This run uses the IHP SG13G2 PDK with a modified .lib file. The gates' delay, capacitance and power values were changed, so the results differ from those of the original IHP SG13G2. The other PDK files (.lef, .gds, wire RC) are unchanged.

[config.mk]
export PLATFORM = ihp-sg13g2
export DESIGN_NAME = oled_text_arbiter
export DESIGN_NICKNAME = d
export VERILOG_FILES = /design/src/rtl/oled_text_arbiter.sv
export SDC_FILE = /design/constraint.sdc
export NUM_CORES = 1
export LEC_CHECK = 0
export ABC_AREA = 0
export BUFFER_PORTS_ARGS = -buffer_cell sg13g2_buf_1
export CAP_MARGIN = 30
export CORE_AREA = 17 17 514 517
export CTS_CLUSTER_DIAMETER = 150
export DETAILED_ROUTE_END_ITERATION = 10
export DIE_AREA = 0 0 531 534
export GPL_ROUTABILITY_DRIVEN = 0
export HOLD_SLACK_MARGIN = 0.05
export LIB_FILES = /design/modified/sg13g2_stdcell_typ_1p20V_25C.lib
export PLACE_DENSITY_LB_ADDON = 0.08
export SLEW_MARGIN = 20
export SYNTH_ARGS = -nofsm -noshare
export SYNTH_HDL_FRONTEND = slang
export SYNTH_SLANG_ARGS = --single-unit
[constraint.sdc]
create_clock -name clk -period 2.1 [get_ports clk]
set_input_delay 0.21 -clock clk [delete_from_list [all_inputs] [get_ports clk]]
set_output_delay 0.21 -clock clk [all_outputs]
set_load 0.02 [all_outputs]
[src/rtl/oled_text_arbiter.sv]
// oled_text_arbiter
// Round-robin arbiter that shares the 4-line OLED text display among NUM_SRC
// AXI-Stream text producers. A granted 512-bit frame is latched onto the four
// 128-bit line outputs and then held for HOLD_CYCLES so the slow OLED refresh
// can pick it up. A clear pulse blanks the display with spaces.
//
// Valid/ready semantics: a frame moves on a rising edge where both
// s_axis_tvalid[i] and s_axis_tready[i] are high. tready is registered, is
// raised for the granted source only, and only during the single ACCEPT cycle.
// A source that drops tvalid during that cycle transfers nothing.
module oled_text_arbiter #(
   parameter  int NUM_SRC     = 2,
   parameter  int HOLD_CYCLES = 50000000,
   localparam int SRC_W       = (NUM_SRC > 1) ? $clog2(NUM_SRC) : 1
) (
   input  logic                   clk,
   input  logic                   resetn,
   input  logic [NUM_SRC*512-1:0] s_axis_tdata,
   input  logic [NUM_SRC-1:0]     s_axis_tvalid,
   output logic [NUM_SRC-1:0]     s_axis_tready,
   input  logic                   clear,
   output logic [127:0]           str1,
   output logic [127:0]           str2,
   output logic [127:0]           str3,
   output logic [127:0]           str4,
   output logic                   update,
   output logic [SRC_W-1:0]       src_id,
   output logic                   busy
);

   localparam int           CNT_W  = (HOLD_CYCLES > 1) ? $clog2(HOLD_CYCLES) : 1;
   localparam logic [127:0] SPACES = {16{8'h20}};

   typedef enum logic [1:0] {
      IDLE   = 2'd0,
      ACCEPT = 2'd1,
      HOLD   = 2'd2
   } state_t;

   state_t             state;
   logic [SRC_W-1:0]   grant;
   logic [SRC_W-1:0]   last_grant;
   logic [CNT_W-1:0]   hold_cnt;
   logic               clr_pend;

   logic [SRC_W-1:0]   next_grant;
   logic               found;
   logic [NUM_SRC-1:0] next_oh;
   logic [511:0]       grant_frame;
   logic               handshake;

   // Round-robin search: first requesting source after last_grant, wrapping.
   always_comb begin
      next_grant = last_grant;
      found      = 1'b0;
      for (int k = 1; k <= NUM_SRC; k++) begin
         for (int i = 0; i < NUM_SRC; i++) begin
            if (!found && s_axis_tvalid[i] &&
                (((int'(last_grant) + k) % NUM_SRC) == i)) begin
               next_grant = SRC_W'(i);
               found      = 1'b1;
            end
         end
      end
   end

   // One-hot form of the next grant and the frame of the registered grant.
   always_comb begin
      next_oh     = '0;
      grant_frame = '0;
      for (int i = 0; i < NUM_SRC; i++) begin
         if (next_grant == SRC_W'(i)) begin
            next_oh[i] = 1'b1;
         end
         if (grant == SRC_W'(i)) begin
            grant_frame = s_axis_tdata[i*512 +: 512];
         end
      end
   end

   // tready is nonzero only in ACCEPT, so this is the transfer condition.
   assign handshake = |(s_axis_tvalid & s_axis_tready);
   assign busy      = (state != IDLE);

   // Arbitration FSM plus the registered display outputs and clear handling.
   always_ff @(posedge clk or negedge resetn) begin
      if (!resetn) begin
         state         <= IDLE;
         grant         <= '0;
         last_grant    <= SRC_W'(NUM_SRC - 1);
         hold_cnt      <= '0;
         clr_pend      <= 1'b0;
         s_axis_tready <= '0;
         src_id        <= '0;
         update        <= 1'b0;
         str1          <= SPACES;
         str2          <= SPACES;
         str3          <= SPACES;
         str4          <= SPACES;
      end else begin
         update <= 1'b0;
         case (state)
            IDLE: begin
               if (|s_axis_tvalid) begin
                  grant         <= next_grant;
                  s_axis_tready <= next_oh;
                  state         <= ACCEPT;
               end
            end
            ACCEPT: begin
               s_axis_tready <= '0;
               if (handshake) begin
                  src_id     <= grant;
                  last_grant <= grant;
                  hold_cnt   <= CNT_W'(HOLD_CYCLES - 1);
                  state      <= HOLD;
               end else begin
                  // Source withdrew its frame: nothing shown, pointer kept.
                  state <= IDLE;
               end
            end
            HOLD: begin
               if (hold_cnt == '0) begin
                  state <= IDLE;
               end else begin
                  hold_cnt <= hold_cnt - 1'b1;
               end
            end
            default: state <= IDLE;
         endcase

         // A new frame wins over blanking; a clear on that edge is deferred
         // one cycle so both content changes get their own update pulse.
         if (handshake) begin
            {str4, str3, str2, str1} <= grant_frame;
            update                   <= 1'b1;
            if (clear) begin
               clr_pend <= 1'b1;
            end
         end else if (clear || clr_pend) begin
            str1     <= SPACES;
            str2     <= SPACES;
            str3     <= SPACES;
            str4     <= SPACES;
            update   <= 1'b1;
            clr_pend <= 1'b0;
         end
      end
   end

endmodule

[ihp-sg13g2_excerpts/config.mk]
# From ihp-sg13g2/config.mk (excerpt)
# A value set with ?= is a default, which the design's own settings replace.
export DONT_USE_CELLS += \
sg13g2_lgcp_1 \
sg13g2_sighold \
sg13g2_slgcp_1 \
sg13g2_dfrbp_2
export CORE_MARGIN ?= 17.5
export PLACE_DENSITY ?= 0.65
export MIN_ROUTING_LAYER    ?= Metal2
export MAX_ROUTING_LAYER    ?= Metal5
[ihp-sg13g2_excerpts/tech.lef]
# From ihp-sg13g2/lef/sg13g2_tech.lef (excerpt)
LAYER Metal2
  TYPE ROUTING ;
  DIRECTION VERTICAL ;
  PITCH 0.48 ;
  WIDTH 0.20 ;
END Metal2
LAYER Metal3
  TYPE ROUTING ;
  DIRECTION HORIZONTAL ;
  PITCH 0.42 ;
  WIDTH 0.20 ;
END Metal3
LAYER Metal4
  TYPE ROUTING ;
  DIRECTION VERTICAL ;
  PITCH 0.48 ;
  WIDTH 0.20 ;
END Metal4
LAYER Metal5
  TYPE ROUTING ;
  DIRECTION HORIZONTAL ;
  PITCH 0.42 ;
  WIDTH 0.20 ;
END Metal5
# From ihp-sg13g2/lef/sg13g2_stdcell.lef (excerpt)
SITE CoreSite
  CLASS CORE ;
  SIZE 0.48 BY 3.78 ;
END CoreSite
[ihp-sg13g2_excerpts/setRC.tcl]
# From ihp-sg13g2/setRC.tcl (excerpt)
# kohm/um and pF/um, for estimates until the routed wires are extracted.
set_layer_rc -layer Metal2 -resistance 2.53519E-03 -capacitance 1.69121E-04
set_layer_rc -layer Metal3 -resistance 1.54329E-03 -capacitance 1.82832E-04
set_layer_rc -layer Metal4 -resistance 6.31424E-04 -capacitance 1.66454E-04
set_layer_rc -layer Metal5 -resistance 6.84051E-04 -capacitance 8.57431E-05
set_wire_rc -signal -resistance 2.07259E-03 -capacitance 1.73072E-04
set_wire_rc -clock -resistance 2.48603E-03 -capacitance 1.44812E-04
[ihp-sg13g2_excerpts/modified/cells.lib]
/* modified .lib: these are not the original PDK's values */
/* An excerpt, not the whole library; the values are the modified ones that the flow read. Cells:
   for some kinds of gate, the type with the most instances after synthesis of the first run. Some
   cells of the worst setup path after synthesis of the first run are included. Some of that path's
   arcs have their delay table, with only the index points near the path's slews and loads. Where
   several tables fit an arc's edges, the slowest sets its delay; tables that set no delay on this
   path are left out. The other tables are samples, cut to their first index points. Everything else
   is left out. */
/* /design/modified/sg13g2_stdcell_typ_1p20V_25C.lib (modified) */
library (sg13g2_stdcell_typ_1p20V_25C) {
  delay_model : table_lookup;
  capacitive_load_unit (1,pf);
  leakage_power_unit : "1pW";
  time_unit : "1ns";
  voltage_unit : "1V";
  input_threshold_pct_fall : 50;
  input_threshold_pct_rise : 50;
  nom_voltage : 1.2;
  output_threshold_pct_fall : 50;
  output_threshold_pct_rise : 50;
  slew_lower_threshold_pct_fall : 20;
  slew_lower_threshold_pct_rise : 20;
  slew_upper_threshold_pct_fall : 80;
  slew_upper_threshold_pct_rise : 80;
  power_lut_template (POWER_7x7ds1) {
    variable_1 : input_transition_time;
    variable_2 : total_output_net_capacitance;
  }
  lu_table_template (TIMING_DELAY_7x7ds1) {
    variable_1 : input_net_transition;
    variable_2 : total_output_net_capacitance;
  }
  power_lut_template (passive_POWER_7x1ds1) {
    variable_1 : input_transition_time;
  }
  cell (sg13g2_a21o_1) {
    area : 12.7008;
    pin (X) {
      direction : "output";
      function : "((A1*A2)+B1)";
      max_capacitance : 0.3;
      timing () {
        related_pin : "A2";
        timing_sense : positive_unate;
        timing_type : combinational;
        when : "!B1";
        cell_rise (TIMING_DELAY_7x7ds1) {
          index_1 ("0.0186, 0.0966");
          index_2 ("0.001, 0.0234");
          values ( \
            "0.0880785, 0.161489", \
            "0.122627, 0.196479" \
          );
        }
      }
    }
    pin (A1) {
      direction : "input";
      capacitance : 0.00293499;
      rise_capacitance : 0.00292678;
      fall_capacitance : 0.00294321;
    }
    pin (A2) {
      direction : "input";
      capacitance : 0.00303193;
      rise_capacitance : 0.0030795;
      fall_capacitance : 0.00298434;
    }
    pin (B1) {
      direction : "input";
      capacitance : 0.00284216;
      rise_capacitance : 0.00291164;
      fall_capacitance : 0.00277269;
    }
  }
  cell (sg13g2_a21oi_1) {
    area : 9.072;
    cell_leakage_power : 70.9757;
    pin (Y) {
      direction : "output";
      function : "!((A1*A2)+B1)";
      max_capacitance : 0.3;
      internal_power () {
        related_pin : "B1";
        rise_power (POWER_7x7ds1) {
          index_1 ("0.0186, 0.0966");
          index_2 ("0.001, 0.0234");
          values ( \
            "0.00302055, 0.00362321", \
            "0.00294049, 0.00328801" \
          );
        }
      }
    }
    pin (A1) {
      direction : "input";
      capacitance : 0.00325503;
      rise_capacitance : 0.00322479;
      fall_capacitance : 0.00328527;
    }
    pin (A2) {
      direction : "input";
      capacitance : 0.00329345;
      rise_capacitance : 0.00334349;
      fall_capacitance : 0.00324341;
    }
    pin (B1) {
      direction : "input";
      capacitance : 0.00310855;
      rise_capacitance : 0.0031847;
      fall_capacitance : 0.00303241;
    }
  }
  cell (sg13g2_and2_2) {
    area : 10.8864;
    pin (X) {
      direction : "output";
      function : "(A*B)";
      max_capacitance : 0.6;
      timing () {
        related_pin : "B";
        timing_sense : positive_unate;
        timing_type : combinational;
        cell_rise (TIMING_DELAY_7x7ds1) {
          index_1 ("0.0186, 0.0966, 0.174");
          index_2 ("0.001, 0.0468, 0.078");
          values ( \
            "0.0829264, 0.157649, 0.199916", \
            "0.115187, 0.190587, 0.232906", \
            "0.138824, 0.215909, 0.258276" \
          );
        }
      }
    }
    pin (A) {
      direction : "input";
      capacitance : 0.00248787;
      rise_capacitance : 0.00249179;
      fall_capacitance : 0.00248394;
    }
    pin (B) {
      direction : "input";
      capacitance : 0.00250216;
      rise_capacitance : 0.00255918;
      fall_capacitance : 0.00244513;
    }
  }
  cell (sg13g2_and4_1) {
    area : 14.5152;
    cell_leakage_power : 197.482;
    pin (X) {
      direction : "output";
      function : "(A*B*C*D)";
      max_capacitance : 0.3;
    }
    pin (A) {
      direction : "input";
      capacitance : 0.00232237;
      rise_capacitance : 0.00230927;
      fall_capacitance : 0.00233548;
    }
    pin (B) {
      direction : "input";
      capacitance : 0.00244587;
      rise_capacitance : 0.00247965;
      fall_capacitance : 0.00241208;
    }
    pin (C) {
      direction : "input";
      capacitance : 0.00244137;
      rise_capacitance : 0.00248427;
      fall_capacitance : 0.00239846;
    }
    pin (D) {
      direction : "input";
      capacitance : 0.00244917;
      rise_capacitance : 0.00250132;
      fall_capacitance : 0.002397;
    }
  }
  cell (sg13g2_buf_1) {
    area : 7.2576;
    cell_leakage_power : 87.1504;
    pin (X) {
      direction : "output";
      function : "A";
      max_capacitance : 0.3;
    }
    pin (A) {
      direction : "input";
      capacitance : 0.00323665;
      rise_capacitance : 0.0032786;
      fall_capacitance : 0.00319469;
    }
  }
  cell (sg13g2_buf_16) {
    area : 45.36;
    pin (X) {
      direction : "output";
      function : "A";
      max_capacitance : 4.8;
      timing () {
        related_pin : "A";
        timing_sense : positive_unate;
        timing_type : combinational;
        cell_rise (TIMING_DELAY_7x7ds1) {
          index_1 ("0.0186, 0.0966");
          index_2 ("0.001, 0.3744");
          values ( \
            "0.0610069, 0.141637", \
            "0.102035, 0.183966" \
          );
        }
      }
    }
    pin (A) {
      direction : "input";
      capacitance : 0.0243814;
      rise_capacitance : 0.0247902;
      fall_capacitance : 0.0239725;
    }
  }
  cell (sg13g2_dfrbpq_1) {
    area : 48.9888;
    cell_leakage_power : 627.935;
    pin (Q) {
      direction : "output";
      function : "IQ";
      max_capacitance : 0.3;
      timing () {
        related_pin : "CLK";
        timing_sense : non_unate;
        timing_type : rising_edge;
        cell_fall (TIMING_DELAY_7x7ds1) {
          index_1 ("0.0186, 0.0966");
          index_2 ("0.001, 0.0234, 0.039");
          values ( \
            "0.217542, 0.294856, 0.343661", \
            "0.270571, 0.348063, 0.39706" \
          );
        }
      }
    }
    pin (CLK) {
      direction : "input";
      capacitance : 0.0026035;
      rise_capacitance : 0.00279119;
      fall_capacitance : 0.00238453;
      internal_power () {
        rise_power (passive_POWER_7x1ds1) {
          index_1 ("0.0186, 0.0966");
          values ( \
            "0.0203261, 0.0196153" \
          );
        }
      }
    }
    pin (D) {
      direction : "input";
      capacitance : 0.00133444;
      rise_capacitance : 0.00132496;
      fall_capacitance : 0.00134394;
    }
    pin (RESET_B) {
      direction : "input";
      capacitance : 0.00478146;
      rise_capacitance : 0.00479079;
      fall_capacitance : 0.00477368;
    }
    ff (IQ,IQN) {
      clear : "RESET_B'";
      clocked_on : "CLK";
      next_state : "D";
    }
  }
  cell (sg13g2_inv_1) {
    area : 5.4432;
    cell_leakage_power : 64.2633;
    pin (Y) {
      direction : "output";
      function : "!(A)";
      max_capacitance : 0.3;
      timing () {
        related_pin : "A";
        timing_sense : negative_unate;
        timing_type : combinational;
        cell_rise (TIMING_DELAY_7x7ds1) {
          index_1 ("0.0186, 0.0966");
          index_2 ("0.001, 0.0234");
          values ( \
            "0.0166574, 0.0687665", \
            "0.0322651, 0.103177" \
          );
        }
      }
    }
    pin (A) {
      direction : "input";
      capacitance : 0.00344094;
      rise_capacitance : 0.00350304;
      fall_capacitance : 0.00337885;
    }
  }
  cell (sg13g2_mux2_1) {
    area : 18.144;
    cell_leakage_power : 315.314;
    pin (X) {
      direction : "output";
      function : "(!S*A0)+(S*A1)";
      max_capacitance : 0.3;
      timing () {
        related_pin : "A0";
        timing_sense : positive_unate;
        timing_type : combinational;
        cell_rise (TIMING_DELAY_7x7ds1) {
          index_1 ("0.0186, 0.0966");
          index_2 ("0.001, 0.0234, 0.039");
          values ( \
            "0.0738744, 0.139909, 0.181417", \
            "0.107082, 0.173428, 0.215026" \
          );
        }
      }
    }
    pin (A0) {
      direction : "input";
      capacitance : 0.00375374;
      rise_capacitance : 0.00381106;
      fall_capacitance : 0.00369641;
    }
    pin (A1) {
      direction : "input";
      capacitance : 0.00389422;
      rise_capacitance : 0.00395132;
      fall_capacitance : 0.00383713;
    }
    pin (S) {
      direction : "input";
      capacitance : 0.00681792;
      rise_capacitance : 0.0068804;
      fall_capacitance : 0.00675544;
    }
  }
  cell (sg13g2_nand2_1) {
    area : 7.2576;
    cell_leakage_power : 50.3723;
    pin (Y) {
      direction : "output";
      function : "!(A*B)";
      max_capacitance : 0.3;
    }
    pin (A) {
      direction : "input";
      capacitance : 0.00378057;
      rise_capacitance : 0.00383521;
      fall_capacitance : 0.00372593;
    }
    pin (B) {
      direction : "input";
      capacitance : 0.00390134;
      rise_capacitance : 0.0040558;
      fall_capacitance : 0.00374686;
    }
  }
  cell (sg13g2_nand4_1) {
    area : 10.8864;
    pin (Y) {
      direction : "output";
      function : "!(A*B*C*D)";
      max_capacitance : 0.3;
      timing () {
        related_pin : "D";
        timing_sense : negative_unate;
        timing_type : combinational;
        cell_fall (TIMING_DELAY_7x7ds1) {
          index_1 ("0.3294, 0.6408");
          index_2 ("0.001, 0.0234");
          values ( \
            "0.187563, 0.435438", \
            "0.23079, 0.519524" \
          );
        }
      }
    }
    pin (A) {
      direction : "input";
      capacitance : 0.00376105;
      rise_capacitance : 0.00380224;
      fall_capacitance : 0.00371985;
    }
    pin (B) {
      direction : "input";
      capacitance : 0.00394355;
      rise_capacitance : 0.00407014;
      fall_capacitance : 0.00381693;
    }
    pin (C) {
      direction : "input";
      capacitance : 0.00396808;
      rise_capacitance : 0.00411133;
      fall_capacitance : 0.00382483;
    }
    pin (D) {
      direction : "input";
      capacitance : 0.00392914;
      rise_capacitance : 0.00408886;
      fall_capacitance : 0.00376942;
    }
  }
  cell (sg13g2_nor2b_1) {
    area : 9.072;
    cell_leakage_power : 95.0883;
    pin (Y) {
      direction : "output";
      function : "!(A+!B_N)";
      max_capacitance : 0.3;
    }
    pin (A) {
      direction : "input";
      capacitance : 0.00318659;
      rise_capacitance : 0.00326714;
      fall_capacitance : 0.00310604;
    }
    pin (B_N) {
      direction : "input";
      capacitance : 0.00246986;
      rise_capacitance : 0.00250278;
      fall_capacitance : 0.00243696;
    }
  }
  cell (sg13g2_nor4_2) {
    area : 21.7728;
    pin (Y) {
      direction : "output";
      function : "!(A+B+C+D)";
      max_capacitance : 0.6;
      timing () {
        related_pin : "B";
        timing_sense : negative_unate;
        timing_type : combinational;
        cell_rise (TIMING_DELAY_7x7ds1) {
          index_1 ("0.0186, 0.0966");
          index_2 ("0.001, 0.0468");
          values ( \
            "0.151091, 0.541317", \
            "0.187116, 0.579229" \
          );
        }
      }
    }
    pin (A) {
      direction : "input";
      capacitance : 0.00627718;
      rise_capacitance : 0.00620466;
      fall_capacitance : 0.00634969;
    }
    pin (B) {
      direction : "input";
      capacitance : 0.0062317;
      rise_capacitance : 0.00621279;
      fall_capacitance : 0.00625061;
    }
    pin (C) {
      direction : "input";
      capacitance : 0.00618255;
      rise_capacitance : 0.00621316;
      fall_capacitance : 0.00615193;
    }
    pin (D) {
      direction : "input";
      capacitance : 0.00603203;
      rise_capacitance : 0.00623336;
      fall_capacitance : 0.00583069;
    }
  }
  cell (sg13g2_o21ai_1) {
    area : 9.072;
    cell_leakage_power : 134.238;
    pin (Y) {
      direction : "output";
      function : "!((A1+A2)*B1)";
      max_capacitance : 0.3;
      timing () {
        related_pin : "A1";
        timing_sense : negative_unate;
        timing_type : combinational;
        cell_rise (TIMING_DELAY_7x7ds1) {
          index_1 ("0.0186, 0.0966, 0.174");
          index_2 ("0.001, 0.0234");
          values ( \
            "0.0554784, 0.18561", \
            "0.0791391, 0.212507", \
            "0.0945237, 0.235525" \
          );
        }
      }
      internal_power () {
        related_pin : "B1";
        rise_power (POWER_7x7ds1) {
          index_1 ("0.0186, 0.0966");
          index_2 ("0.001, 0.0234");
          values ( \
            "0.00248564, 0.00323941", \
            "0.00226054, 0.00289299" \
          );
        }
      }
    }
    pin (A1) {
      direction : "input";
      capacitance : 0.00461902;
      rise_capacitance : 0.00474593;
      fall_capacitance : 0.00449212;
    }
    pin (A2) {
      direction : "input";
      capacitance : 0.00457662;
      rise_capacitance : 0.00483273;
      fall_capacitance : 0.00432051;
    }
    pin (B1) {
      direction : "input";
      capacitance : 0.00439719;
      rise_capacitance : 0.00452048;
      fall_capacitance : 0.00427391;
    }
  }
  cell (sg13g2_or2_1) {
    area : 9.072;
    cell_leakage_power : 139.023;
    pin (X) {
      direction : "output";
      function : "(A+B)";
      max_capacitance : 0.3;
      timing () {
        related_pin : "A";
        timing_sense : positive_unate;
        timing_type : combinational;
        cell_rise (TIMING_DELAY_7x7ds1) {
          index_1 ("0.0186, 0.0966");
          index_2 ("0.001, 0.0234");
          values ( \
            "0.0569304, 0.123564", \
            "0.0944657, 0.161628" \
          );
        }
      }
    }
    pin (A) {
      direction : "input";
      capacitance : 0.00254281;
      rise_capacitance : 0.00253308;
      fall_capacitance : 0.00255254;
    }
    pin (B) {
      direction : "input";
      capacitance : 0.00236603;
      rise_capacitance : 0.00241943;
      fall_capacitance : 0.00231263;
    }
  }
}
The following results are with the modified .lib, not the original.
* Word-level counts from Yosys, hierarchy flattened
Cells that the tools add are included. W data, S select, Z words.
Cells by class: reduce and logical (&&, ||, !) cells 27, mux-type cells 29, equality and inequality tests 9, order comparisons 0, multiply operators 0, shift operators 0, $add $sub $neg 3, bitwise operators 3, div/mod/pow operators 0
Operator list (count):
- $mux W128 | 5
- $mux W512 | 1
- $logic_not A32 Y1 | 2
- $mux W26 | 2
- $pmux W26 S2 | 1
- $logic_not A26 Y1 | 1
- $sub A26 B1 Y26 const B | 1
- $mux W1 | 14
- $ne A2 B2 Y1 const B | 5
- $reduce_and A2 Y1 | 5
- $mux W2 | 4
- $reduce_bool A2 Y1 | 4
- $logic_and A1 B1 Y1 | 7
- $eq A2 B2 Y1 const B | 3
- $pmux W2 S3 | 1
- $pmux W2 S2 | 1
- $reduce_or A2 Y1 | 2
- $logic_not A1 Y1 | 3
- $reduce_and A3 Y1 | 1
- $add A1 B1 Y1 const B | 2
- $and A1 B1 Y1 const A | 2
- $and A2 B2 Y2 | 1
- $eq A2 B1 Y1 const B | 1
- $logic_not A2 Y1 | 1
- $logic_or A1 B1 Y1 | 1
Storage, ports and cells: ROM bits 0, logic and storage cells 83, flip-flop bits (word level) 547, output and inout bits 517, latch bits 0, bits of input ports 1029, memories kept 0, bits in writable memories 0

* Depth between registers and ports, before layout
Gate-level depths: netlist of the first run.
depth after elaboration 20, gate-level depth with buffers 10

* Least setup slack after synthesis of the first run
OpenSTA, ideal clock, no wires.
path type register to register, start point register hold_cnt[0], end point register hold_cnt[11], path slack 0.249 ns, data arrival time 1.686 ns, data required time 1.935 ns, buffers on the path 5, cell stages (with the launch flop) 11, cells stage by stage dfrbpq_1 buf_8 nor4_2 nand4_1 buf_4 o21ai_1 buf_8 and2_2 buf_8 buf_16 a21o_1
Between the ends: longest elaborated chain between the ends 3, elaborated cells between the ends (all ways) 6
Ends and longest elaborated chain:
- start: declaration | RTL line 43 | logic [CNT_W-1:0] hold_cnt;
- start signal: assignment | RTL line 115 | hold_cnt <= CNT_W'(HOLD_CYCLES - 1);
- start signal: assignment | RTL line 126 | hold_cnt <= hold_cnt - 1'b1;
- $sub A26 B1 Y26 / $logic_not A26 Y1 (equally long branches) | RTL line 126, 123
- $mux W26 / $ne A2 B2 Y1 (equally long branches)
- $pmux W26 S2 / $reduce_and A3 Y1 (equally long branches)
Several ways; a longest one is shown, not always the timed one. The select of a mux whose other input is x is not followed. A chain may end at the register's enable or synchronous reset.

* Worst setup path in the final report of the first run
start point register grant, end point register str2[119]
Between the ends: longest elaborated chain between the ends 2
Ends and longest elaborated chain:
- start: declaration | RTL line 41 | logic [SRC_W-1:0] grant;
- start signal: assignment | RTL line 105 | grant <= next_grant;
- $mux W512 | RTL line 75 | if (grant == SRC_W'(i)) begin
- $mux W128 | RTL line 134 | if (handshake) begin
- end signal: assignment | RTL line 135 | {str4, str3, str2, str1} <= grant_frame;
- end: declaration | RTL line 23 | output logic [127:0] str2,
No other way between the ends.

* Use of the excerpt's cells after synthesis of the first run
Cells by type:
- dfrbpq_1 | count 547, area 26796.9 sq um
- o21ai_1 | count 541, area 4908.0 sq um
- nand2_1 | count 527, area 3824.8 sq um
- a21oi_1 | count 453, area 4109.6 sq um
- nor2b_1 | count 450, area 4082.4 sq um
- buf_1 | count 237, area 1720.1 sq um
- inv_1 | count 79, area 430.0 sq um
- mux2_1 | count 69, area 1251.9 sq um
- a21o_1 | count 6, area 76.2 sq um
- or2_1 | count 6, area 54.4 sq um
- and4_1 | count 4, area 58.1 sq um
- nand4_1 | count 3, area 32.7 sq um
- nor4_2 | count 2, area 43.5 sq um
- buf_16 | count 1, area 45.4 sq um
- and2_2 | count 1, area 10.9 sq um
- other types (17) | count 76, area 789.0 sq um
- total | count 3002, area 48233.7 sq um

* Cell delays on the worst setup path before layout of the first run
OpenSTA, ideal clock, no wires.
Start of the path: path type register to register, clock arrival at the launching flip-flop 0.0000 ns
Arcs:
- dfrbpq_1 | pins CLK to Q, transitions rise to fall, input slew 0.0000 ns, output load 0.0120 pF, cell delay 0.2430 ns, output arrival 0.2430 ns
- buf_8 | pins A to X, transitions fall to fall, input slew 0.0651 ns, output load 0.0253 pF, cell delay 0.1023 ns, output arrival 0.3453 ns
- nor4_2 | pins B to Y, transitions fall to rise, input slew 0.0290 ns, output load 0.0205 pF, cell delay 0.3224 ns, output arrival 0.6677 ns
- nand4_1 | pins D to Y, transitions rise to fall, input slew 0.3319 ns, output load 0.0051 pF, cell delay 0.2330 ns, output arrival 0.9007 ns
- buf_4 | pins A to X, transitions fall to fall, input slew 0.1577 ns, output load 0.0277 pF, cell delay 0.1511 ns, output arrival 1.0518 ns
- o21ai_1 | pins A1 to Y, transitions fall to rise, input slew 0.0444 ns, output load 0.0124 pF, cell delay 0.1304 ns, output arrival 1.1822 ns
- buf_8 | pins A to X, transitions rise to rise, input slew 0.1445 ns, output load 0.0243 pF, cell delay 0.1289 ns, output arrival 1.3111 ns
- and2_2 | pins B to X, transitions rise to rise, input slew 0.0343 ns, output load 0.0124 pF, cell delay 0.1081 ns, output arrival 1.4192 ns
- buf_8 | pins A to X, transitions rise to rise, input slew 0.0432 ns, output load 0.0449 pF, cell delay 0.0927 ns, output arrival 1.5119 ns
- buf_16 | pins A to X, transitions rise to rise, input slew 0.0399 ns, output load 0.0415 pF, cell delay 0.0810 ns, output arrival 1.5929 ns
- a21o_1 | pins A2 to X, transitions rise to rise, input slew 0.0275 ns, output load 0.0013 pF, cell delay 0.0931 ns, output arrival 1.6860 ns
At the end point: data arrival time 1.6860 ns, data required time 1.9348 ns, path slack 0.2488 ns

The following results are with the modified .lib, not the original.
==> metrics.csv, run 1 <==
metric;value;unit
DRC viols;0;
layout filler cell count;16200;
Synth Instances;3002;
slowest stage delay, CP;0.48;ns
clk slew on worst S/H paths;0.03;ns
crit-path cells;buf_8 > buf_4 > buf_8 > buf_1 > buf_1 > a21oi_1 > dlygate4sd3_1 > o21ai_1;
CP Max Fanout;8;
sum of buffers and inverters on the critical path;6;
Slew HR;0.826;
Vias/cell;5.41;
Top Family by Delay on Critical Path;buffers and inverters;
initial antenna violation count;5;
Worst VDD drop;47.2;mV
failing checks;fanout limit;
Worst Max-Slew Pin Slew;0.436;ns
post-DP HPWL;208000;microns
CTS Buffer Depth;3;
Clock Skews;0.0150;ns
sequential share of the synthesized area;0.556;
RSZ-0062 raised after global routing;no;
WP data required;2.37;ns
H-tree Lvls;4;
Syn Std Cell Area;48200;sq um
GRT Overall Usage;0.106;
core region area;246000;sq um
ANT cells;0;
utilization after layout;0.338;
die area;284000;sq um
Yosys reg bits;547;
Layout area overhead;72.1;%
CTS buffer count;87;
gr ovfl total;0;
Initial Util;0.196;
status;complete, but fails checks;
io pins;1546;
Avg Inst Size Synth;16.1;sq um
row count;131;
detailed-route via count;31900;
die height;534;microns
Skew-Pair Late Insertion Delay;0.46;ns
Port Buf Inserts;1545;
pwr dens;949;nW/um^2
Crit. End Element;flop;
post-route ant nets;0;
fraction of layout cells with a size suffix above 1;0.0451;
vias in the first global route;34900;
CP max stage cell;dlygate4sd3_1;
Max Cap Viol;0;
routed len/inst;41.1;microns
max-fanout violation count;1;
worst reg-to-reg setup slack;0.10;ns
First DRT Iteration DRCs;1669;
min cycle time layout;2.00;ns
CTS Sinks;547;
Critical Path Source Type;flop;
Synthesized Nets;4031;
Total Wirelength;242000;microns
Yosys warning count;1;
CP arrival;2.27;ns
Pins Over Slew Limit;0;
Layout Nets;6919;
final setup fails;0;
Hold Path Class;in -> reg;
Final Cycle Share;0.950;
Setup CP Type;reg -> reg;
Fin. Hold Viols;0;
Clock Tree Root;buf_16;
first-pass GRT wire length;325000;microns
Leakage;10500;nW
tap cells;0;
TNS Setup;0;ns
Distinct cells, synth;32;
Setup Buffers After CTS;0;
fmax;501;MHz
CTS tree;built;
Die Wd;531;microns
largest net degree at the start of global routing;17;
DR pass1 iterations;5;
-- cells by family after synthesis --
family | Yosys count | share of synthesized area
AO/OA/AOI/OAI | 1012 | 0.192
buffers and inverters | 325 | 0.0481
multiplexers | 69 | 0.0260
AND/OR/NAND/NOR | 1049 | 0.179
flip-flops | 547 | 0.556
-- layout make-up --
class	count	area [sq um]	share of cell area
Timing Repair Buffer	3044	32200	0.388
Sequential cell	547	26800	0.323
Multi-Input combinational cell	2130	19100	0.230
Clock buffer	100	4450	0.0535
Inverter	80	437	0.00527
Clock inverter	1	10.9	0.000131
-- worst paths after layout --
path                                   start            to  cells past startpoint
setup reg to reg                       grant     str2[119]                      8
hold reg to reg                 hold_cnt[14]  hold_cnt[14]                      2
max in group asynchronous             resetn      str4[55]                      7
min in group asynchronous             resetn       str4[2]                      1
setup / recovery                       grant     str2[119]                      8
hold / removal             s_axis_tdata[886]     str3[118]                      3
-- sequential cells by signal, summed over array words and instances (netlist names) --
name,count
update,1
clr_pend,1
str2,128
s_axis_tready,2
str4,128
state,2
last_grant,1
hold_cnt,26
src_id,1
grant,1
str1,128
str3,128
-- metrics by stage --
| step | hold slack, ns | std cells | power [mW] | area (sq um) | setup WS [ns] |
|---|---|---|---|---|---|
| after global routing | 0.0602 | 5902 | 81.7 | 83000 | 0.00580 |
| after CTS | 0.0404 | 5902 | 79.3 | 83000 | 0.0144 |
| after detailed placement | 0.370 | 4817 | 60.0 | 62500 | 0.167 |
| after global placement | 0.374 | 4815 | 60.2 | 62500 | 0.0354 |
| after floorplan | 0.326 | 3002 | 48.8 | 48200 | 0.249 |
| final | 0.127 | 5902 | 78.8 | 83000 | 0.104 |
-- cells in the final DEF, fill, tap and decap left out, drive strengths merged, types with 7 or more instances in the layout --
master,synthesis,routed
buf,245,2160
dlygate4sd3,0,984
dfrbpq,547,547
o21ai,541,541
nand2,527,527
a21oi,453,453
nor2b,450,450
inv,80,81
mux2,69,69
nor2,23,23
nor3,8,8
a22oi,7,7
-- worst min-delay path, stage by stage --
cell	delay, ns
buf_1	0.08
a21oi_1	0.16
o21ai_1	0.06
-- power breakdown --
group,switching [mW],internal [mW]
logic,14.0,12.7
registers,1.91,36.9
clock network,3.98,9.33
-- metal layers --
layer   global-route usage  wire length, microns  up-vias
Metal1                   -                     -    16300
Metal2               0.211                106000    15200
Metal3               0.211                133000      424
Metal4            0.000689                  2890       18
Metal5                   0                   174        -
-- cells in the mapped netlist --
cell	n	area, sq um
a21o_1	6	76.2
a21oi_1	453	4110
a221oi_1	5	72.6
a22oi_1	7	75.9
and2_1	3	27.2
and2_2	1	10.9
and3_1	1	12.7
and4_1	4	58.1
buf_1	237	1720
buf_16	1	45.4
buf_2	2	18.1
buf_4	2	29.0
buf_8	3	70.8
dfrbpq_1	547	26800
inv_1	79	430
inv_2	1	7.26
mux2_1	69	1250
nand2_1	527	3820
nand2b_1	3	27.2
nand3_1	6	54.4
nand3b_1	1	12.7
nand4_1	3	32.7
nor2_1	22	160
nor2_2	1	10.9
nor2b_1	450	4080
nor3_1	8	72.6
nor4_1	4	43.5
nor4_2	2	43.5
o21ai_1	541	4910
or2_1	6	54.4
or3_1	4	50.8
or4_1	3	43.5
-- what timing repair did --
action,in CTS,in global routing
hold buffers,984,0
gates resized for setup,0,8
setup endpoints to repair,0,89
hold endpoints to repair,511,0
Power figures use the tool's default switching activity.
==> run 2, diff against run 1 <==
--- a/config.mk
+++ b/config.mk
@@ -9,6 +9,7 @@
 export BUFFER_PORTS_ARGS = -buffer_cell sg13g2_buf_1
 export CAP_MARGIN = 30
 export CORE_AREA = 17 17 514 517
+export CTS_BUF_LIST = sg13g2_buf_4 sg13g2_buf_8
 export CTS_CLUSTER_DIAMETER = 150
 export DETAILED_ROUTE_END_ITERATION = 10
 export DIE_AREA = 0 0 531 534
The following results are with the modified .lib, not the original.
==> metrics.csv, run 2 (synthesized netlist as in run 1, its figures left out) <==
metric;value;unit
cell total after placement;4817;
Layout Nets;6947;
Final Cycle Share;0.962;
Vias/cell;5.41;
Hold Path Cell Cnt;3;
Pins Over Slew Limit;0;
detailed-route via count;32100;
final setup fails;0;
First DRT Iteration DRCs;1673;
DR pass1 iterations;5;
Worst Max-Slew Pin Slew;0.445;ns
routed len/inst;41.0;microns
Die Wd;531;microns
pre-CTS setup slack;0.167;ns
Max Cap Viol;0;
WP data required;2.44;ns
worst reg-to-reg setup slack;0.08;ns
io pins;1546;
max-fanout violation count;1;
gr ovfl total;0;
pwr dens;903;nW/um^2
Metal2 WL;107000;microns
grt Metal2 use;0.211;
largest net degree at the start of global routing;17;
die area;284000;sq um
fmax;495;MHz
core region area;246000;sq um
routing usage on Metal4;0.000847;
GRT Overall Usage;0.106;
status;complete, but fails checks;
Clock Tree Root;buf_8;
Total Wirelength;243000;microns
Reg-to-Reg Start;grant;
tap cells;0;
Skew-Pair Late Insertion Delay;0.52;ns
Metal3 usage;0.211;
Setup CP Type;reg -> reg;
crit-path cells;buf_8 > buf_4 > buf_8 > buf_1 > buf_1 > a21oi_1 > o21ai_1 > dlygate4sd3_1;
Fin. Hold Viols;0;
Port Buf Inserts;1545;
most frequent cells in the layout;1897 x buf_1, 1012 x dlygate4sd3_1, 546 x dfrbpq_1;
H-tree Lvls;4;
ANT cells;0;
fraction of layout cells with a size suffix above 1;0.0460;
Crit. End Element;flop;
die height;534;microns
Worst VDD drop;47.2;mV
post-route ant nets;0;
Critical Path Source Type;flop;
RSZ-0062 raised after global routing;no;
Leakage;10600;nW
worst r2r dst;str2[119];
Layout area overhead;68.8;%
CP Max Fanout;8;
clk slew on worst S/H paths;0.04;ns
CP arrival;2.36;ns
min cycle time layout;2.02;ns
Layout Cells excl Fill;5930;
post-DP HPWL;208000;microns
CTS Sinks;547;
routed wl Metal4;2910;microns
DRC viols;0;
row count;131;
failing checks;fanout limit;
vias in the first global route;34900;
CTS Buffer Depth;3;
first-pass GRT wire length;325000;microns
Clock Skews;0.0147;ns
Slew HR;0.823;
slowest stage delay, CP;0.42;ns
TNS Setup;0;ns
most common cell after layout, fill and taps aside;buf_1;
initial antenna violation count;5;
Initial Util;0.196;
Setup WS post-layout;0.0799;ns
CTS tree;built;
DR WL Metal3;133000;microns
worst hold endpoint;str3[118];
gr busiest metal;Metal3;
Worst R2R Path Depth;8;
min-delay src;s_axis_tdata[886];
CP max stage cell;dlygate4sd3_1;
Hold Path Class;in -> reg;
CTS buffer count;87;
## run 2: changes by cell type in the layout (fill, tap and decap cells not counted)
cell	before	now
dlygate4sd3_1	984	1012
a21oi_1	453	451
buf_4	17	20
and2_1	3	2
buf_1	1902	1897
buf_16	100	3
inv_1	79	80
a21oi_2	0	2
buf_2	92	93
and2_2	1	2
buf_8	49	146
## run 2: layout make-up
class | count | area [sq um]
multi-input cells | 2130 | 19100
inverters | 80 | 437
repair buffers | 3072 | 32700
clock buffers | 99 | 2330
clock inverters | 2 | 16.3
fillers | 16400 | 164000
flip-flops and latches | 547 | 26800
## run 2: worst max-delay path, delay by kind of cell, from the launching register on
family	cells	cell delay, ns
compound gates	2	0.28
flops	1	0.32
buf+inv	6	1.24
## run 2: worst max path at each step
stage,slack [ns],depth (start not counted),startpoint,endpoint
after floorplan,0.25,10,hold_cnt[0],hold_cnt[11]
after global placement,0.04,7,hold_cnt[5],hold_cnt[13]
after detailed placement,0.17,7,hold_cnt[6],hold_cnt[13]
after CTS,0.02,9,grant,str2[33]
after global routing,0.0006,7,s_axis_tready[1],str2[16]
final,0.08,8,grant,str2[119]
## run 2: power by group
part	total [mW]	internal [mW]	switching (mW)
Sequential	38.8	36.9	1.90
Combinational	26.8	12.8	14.0
Clock	7.95	4.76	3.18
Total	73.5	54.4	19.1
## run 2: metrics by stage
step / total power, mW / hold WS [ns] / cell area, sq um / utilization
2_1_floorplan: 48.8 / 0.326 / 48200 / -
3_3_place_gp: 60.2 / 0.374 / 62500 / 0.254
3_5_place_dp: 60.0 / 0.370 / 62500 / 0.254
4_1_cts: 73.9 / -0.0993 / 80900 / 0.329
5_1_grt: 76.4 / 0.0502 / 81400 / 0.331
6_report: 73.5 / 0.0537 / 81400 / 0.331
## run 2: metal layers
| layer | vias up | part of all wire |
|---|---|---|
| Metal1 | 16300 | - |
| Metal2 | 15200 | 0.44 |
| Metal3 | 471 | 0.55 |
| Metal4 | 22 | 0.012 |
| Metal5 | - | 0.00083 |
## run 2: repair_timing
item | CTS | global route
hold buffers | 984 | 28
endpoints found under the hold margin | 516 | 28
setup endpoints to repair | 0 | 127
setup buffers | 0 | 0
resized for setup | 0 | 18
==> run 3, diff against run 2 <==
--- a/config.mk
+++ b/config.mk
@@ -8,11 +8,13 @@
 export ABC_AREA = 0
 export BUFFER_PORTS_ARGS = -buffer_cell sg13g2_buf_1
 export CAP_MARGIN = 30
-export CORE_AREA = 17 17 514 517
+export CELL_PAD_IN_SITES_DETAIL_PLACEMENT = 1
+export CELL_PAD_IN_SITES_GLOBAL_PLACEMENT = 1
+export CORE_AREA = 17 17 510 513
 export CTS_BUF_LIST = sg13g2_buf_4 sg13g2_buf_8
 export CTS_CLUSTER_DIAMETER = 150
 export DETAILED_ROUTE_END_ITERATION = 10
-export DIE_AREA = 0 0 531 534
+export DIE_AREA = 0 0 527 530
 export GPL_ROUTABILITY_DRIVEN = 0
 export HOLD_SLACK_MARGIN = 0.05
 export LIB_FILES = /design/modified/sg13g2_stdcell_typ_1p20V_25C.lib
The following results are with the modified .lib, not the original.
==> metrics.csv, run 3 (synthesized netlist as in run 1, its figures left out) <==
metric;value;unit
status;complete, but fails checks;
failing checks;fanout limit;
Die Wd;527;microns
Hold Path Class;in -> reg;
Port Buf Inserts;1545;
DR pass1 iterations;5;
CTS Buffer Depth;3;
CP max stage cell;dlygate4sd3_1;
pwr dens;914;nW/um^2
WHS;0.126;ns
most used cell, CP;buf_1;
Layout Nets;6897;
Seq. cell area;26800;sq um
initial antenna violation count;2;
Worst Max-Slew Pin Slew;0.421;ns
slowest stage delay, CP;0.49;ns
most frequent cells in the layout;1947 x buf_1, 968 x dlygate4sd3_1, 546 x dfrbpq_1;
core region area;242000;sq um
Leakage;9980;nW
CP Max Fanout;8;
Setup WS post-layout;0.161;ns
Hold Path Cell Cnt;3;
fraction of layout cells with a size suffix above 1;0.0371;
largest net degree at the start of global routing;17;
RSZ-0062 raised after global routing;no;
row count;130;
die height;530;microns
Layout Cells excl Fill;5879;
first-pass GRT wire length;334000;microns
total power;73.1;mW
Reg-to-Reg Start;grant;
CTS buffer count;86;
CTS tree;built;
routed len/inst;42.4;microns
post-route ant nets;0;
layout filler cell count;17700;
most common cell after layout, fill and taps aside;buf_1;
die area;279000;sq um
CP arrival;2.26;ns
Worst R2R Path Depth;8;
Crit. End Element;flop;
clk slew on worst S/H paths;0.04;ns
min cycle time layout;1.94;ns
Setup CP Type;reg -> reg;
gr ovfl total;0;
Final Cycle Share;0.923;
Critical Path Source Type;flop;
post-route cell area;80000;sq um
crit-path cells;buf_8 > buf_1 > buf_1 > buf_1 > nor2b_1 > a21oi_1 > dlygate4sd3_1 > o21ai_1;
CTS Sinks;547;
ANT cells;0;
WP data required;2.42;ns
TNS Setup;0;ns
worst hold endpoint;str1[84];
tap cells;0;
max-fanout violation count;1;
post-DP HPWL;212000;microns
H-tree Lvls;4;
Placed Area;61800;sq um
sum of buffers and inverters on the critical path;5;
Slew HR;0.832;
worst reg-to-reg setup slack;0.16;ns
fmax;516;MHz
pre-CTS setup slack;0.0852;ns
GRT Overall Usage;0.111;
Clock Tree Root;buf_8;
Fin. Hold Viols;0;
utilization after layout;0.330;
Top Family by Delay on Critical Path;buffers and inverters;
Total Wirelength;249000;microns
Layout area overhead;65.8;%
Worst VDD drop;18.2;mV
detailed-route via count;32000;
min-delay src;s_axis_tdata[596];
First DRT Iteration DRCs;1495;
Pins Over Slew Limit;0;
Vias/cell;5.45;
Skew-Pair Late Insertion Delay;0.50;ns
DRC viols;0;
Clock Skews;0.0169;ns
worst r2r dst;str1[94];
Initial Util;0.199;
cell total after placement;4810;
Max Cap Viol;0;
io pins;1546;
area occupied by multi-input gates;19200;sq um
final setup fails;0;
vias in the first global route;35800;
## run 3: changes by cell type in the layout (fill, tap and decap cells not counted), sizes merged
cell         delta
buf             -6
inv             -1
dlygate4sd3    -44
## run 3: power breakdown
group | internal (mW) | switching [mW]
clock network | 4.70 | 3.13
registers | 36.8 | 1.90
logic | 12.4 | 14.1
total | 53.9 | 19.2
## run 3: how the worst max path moves through the flow
| stage | to | cells after the start | slack (ns) | start |
|---|---|---|---|---|
| final | str1[94] | 8 | 0.16 | grant |
| after global routing | str2[66] | 8 | 0.02 | grant |
| after CTS | str4[92] | 8 | 0.02 | grant |
| after detailed placement | hold_cnt[20] | 7 | 0.09 | hold_cnt[1] |
| after global placement | hold_cnt[20] | 7 | 0.04 | hold_cnt[1] |
| after floorplan | hold_cnt[11] | 10 | 0.25 | hold_cnt[0] |
## run 3: metal layers
layer   part of all wire  vias to the layer above  wire length [microns]  global-route usage
Metal1                 -                    16300                      -                   -
Metal2              0.46                    15400                 114000               0.229
Metal3              0.53                      333                 133000               0.216
Metal4            0.0099                       14                   2480            0.000741
Metal5           0.00091                        -                    226                   0
## run 3: worst register-to-register path, stage delays in order (launching register included)
cell and delay (ns):
dfrbpq_2 0.31, buf_8 0.16, buf_1 0.20, buf_1 0.15, buf_1 0.19, nor2b_1 0.09
a21oi_1 0.14, dlygate4sd3_1 0.49, o21ai_1 0.05
## run 3: layout make-up
class	count	share of cell area
clock buffer	98	0.0288
clock inverter	1	0.0000907
sequential	547	0.335
inverter	80	0.00547
multi-input combinational	2130	0.239
timing repair buffer	3023	0.391
## run 3: repair_timing
action,4_1_cts,5_1_grt
endpoints found under the setup margin,0,101
hold buffers,963,5
hold endpoints to repair,502,5
gates resized for setup,0,28
setup buffers,0,2
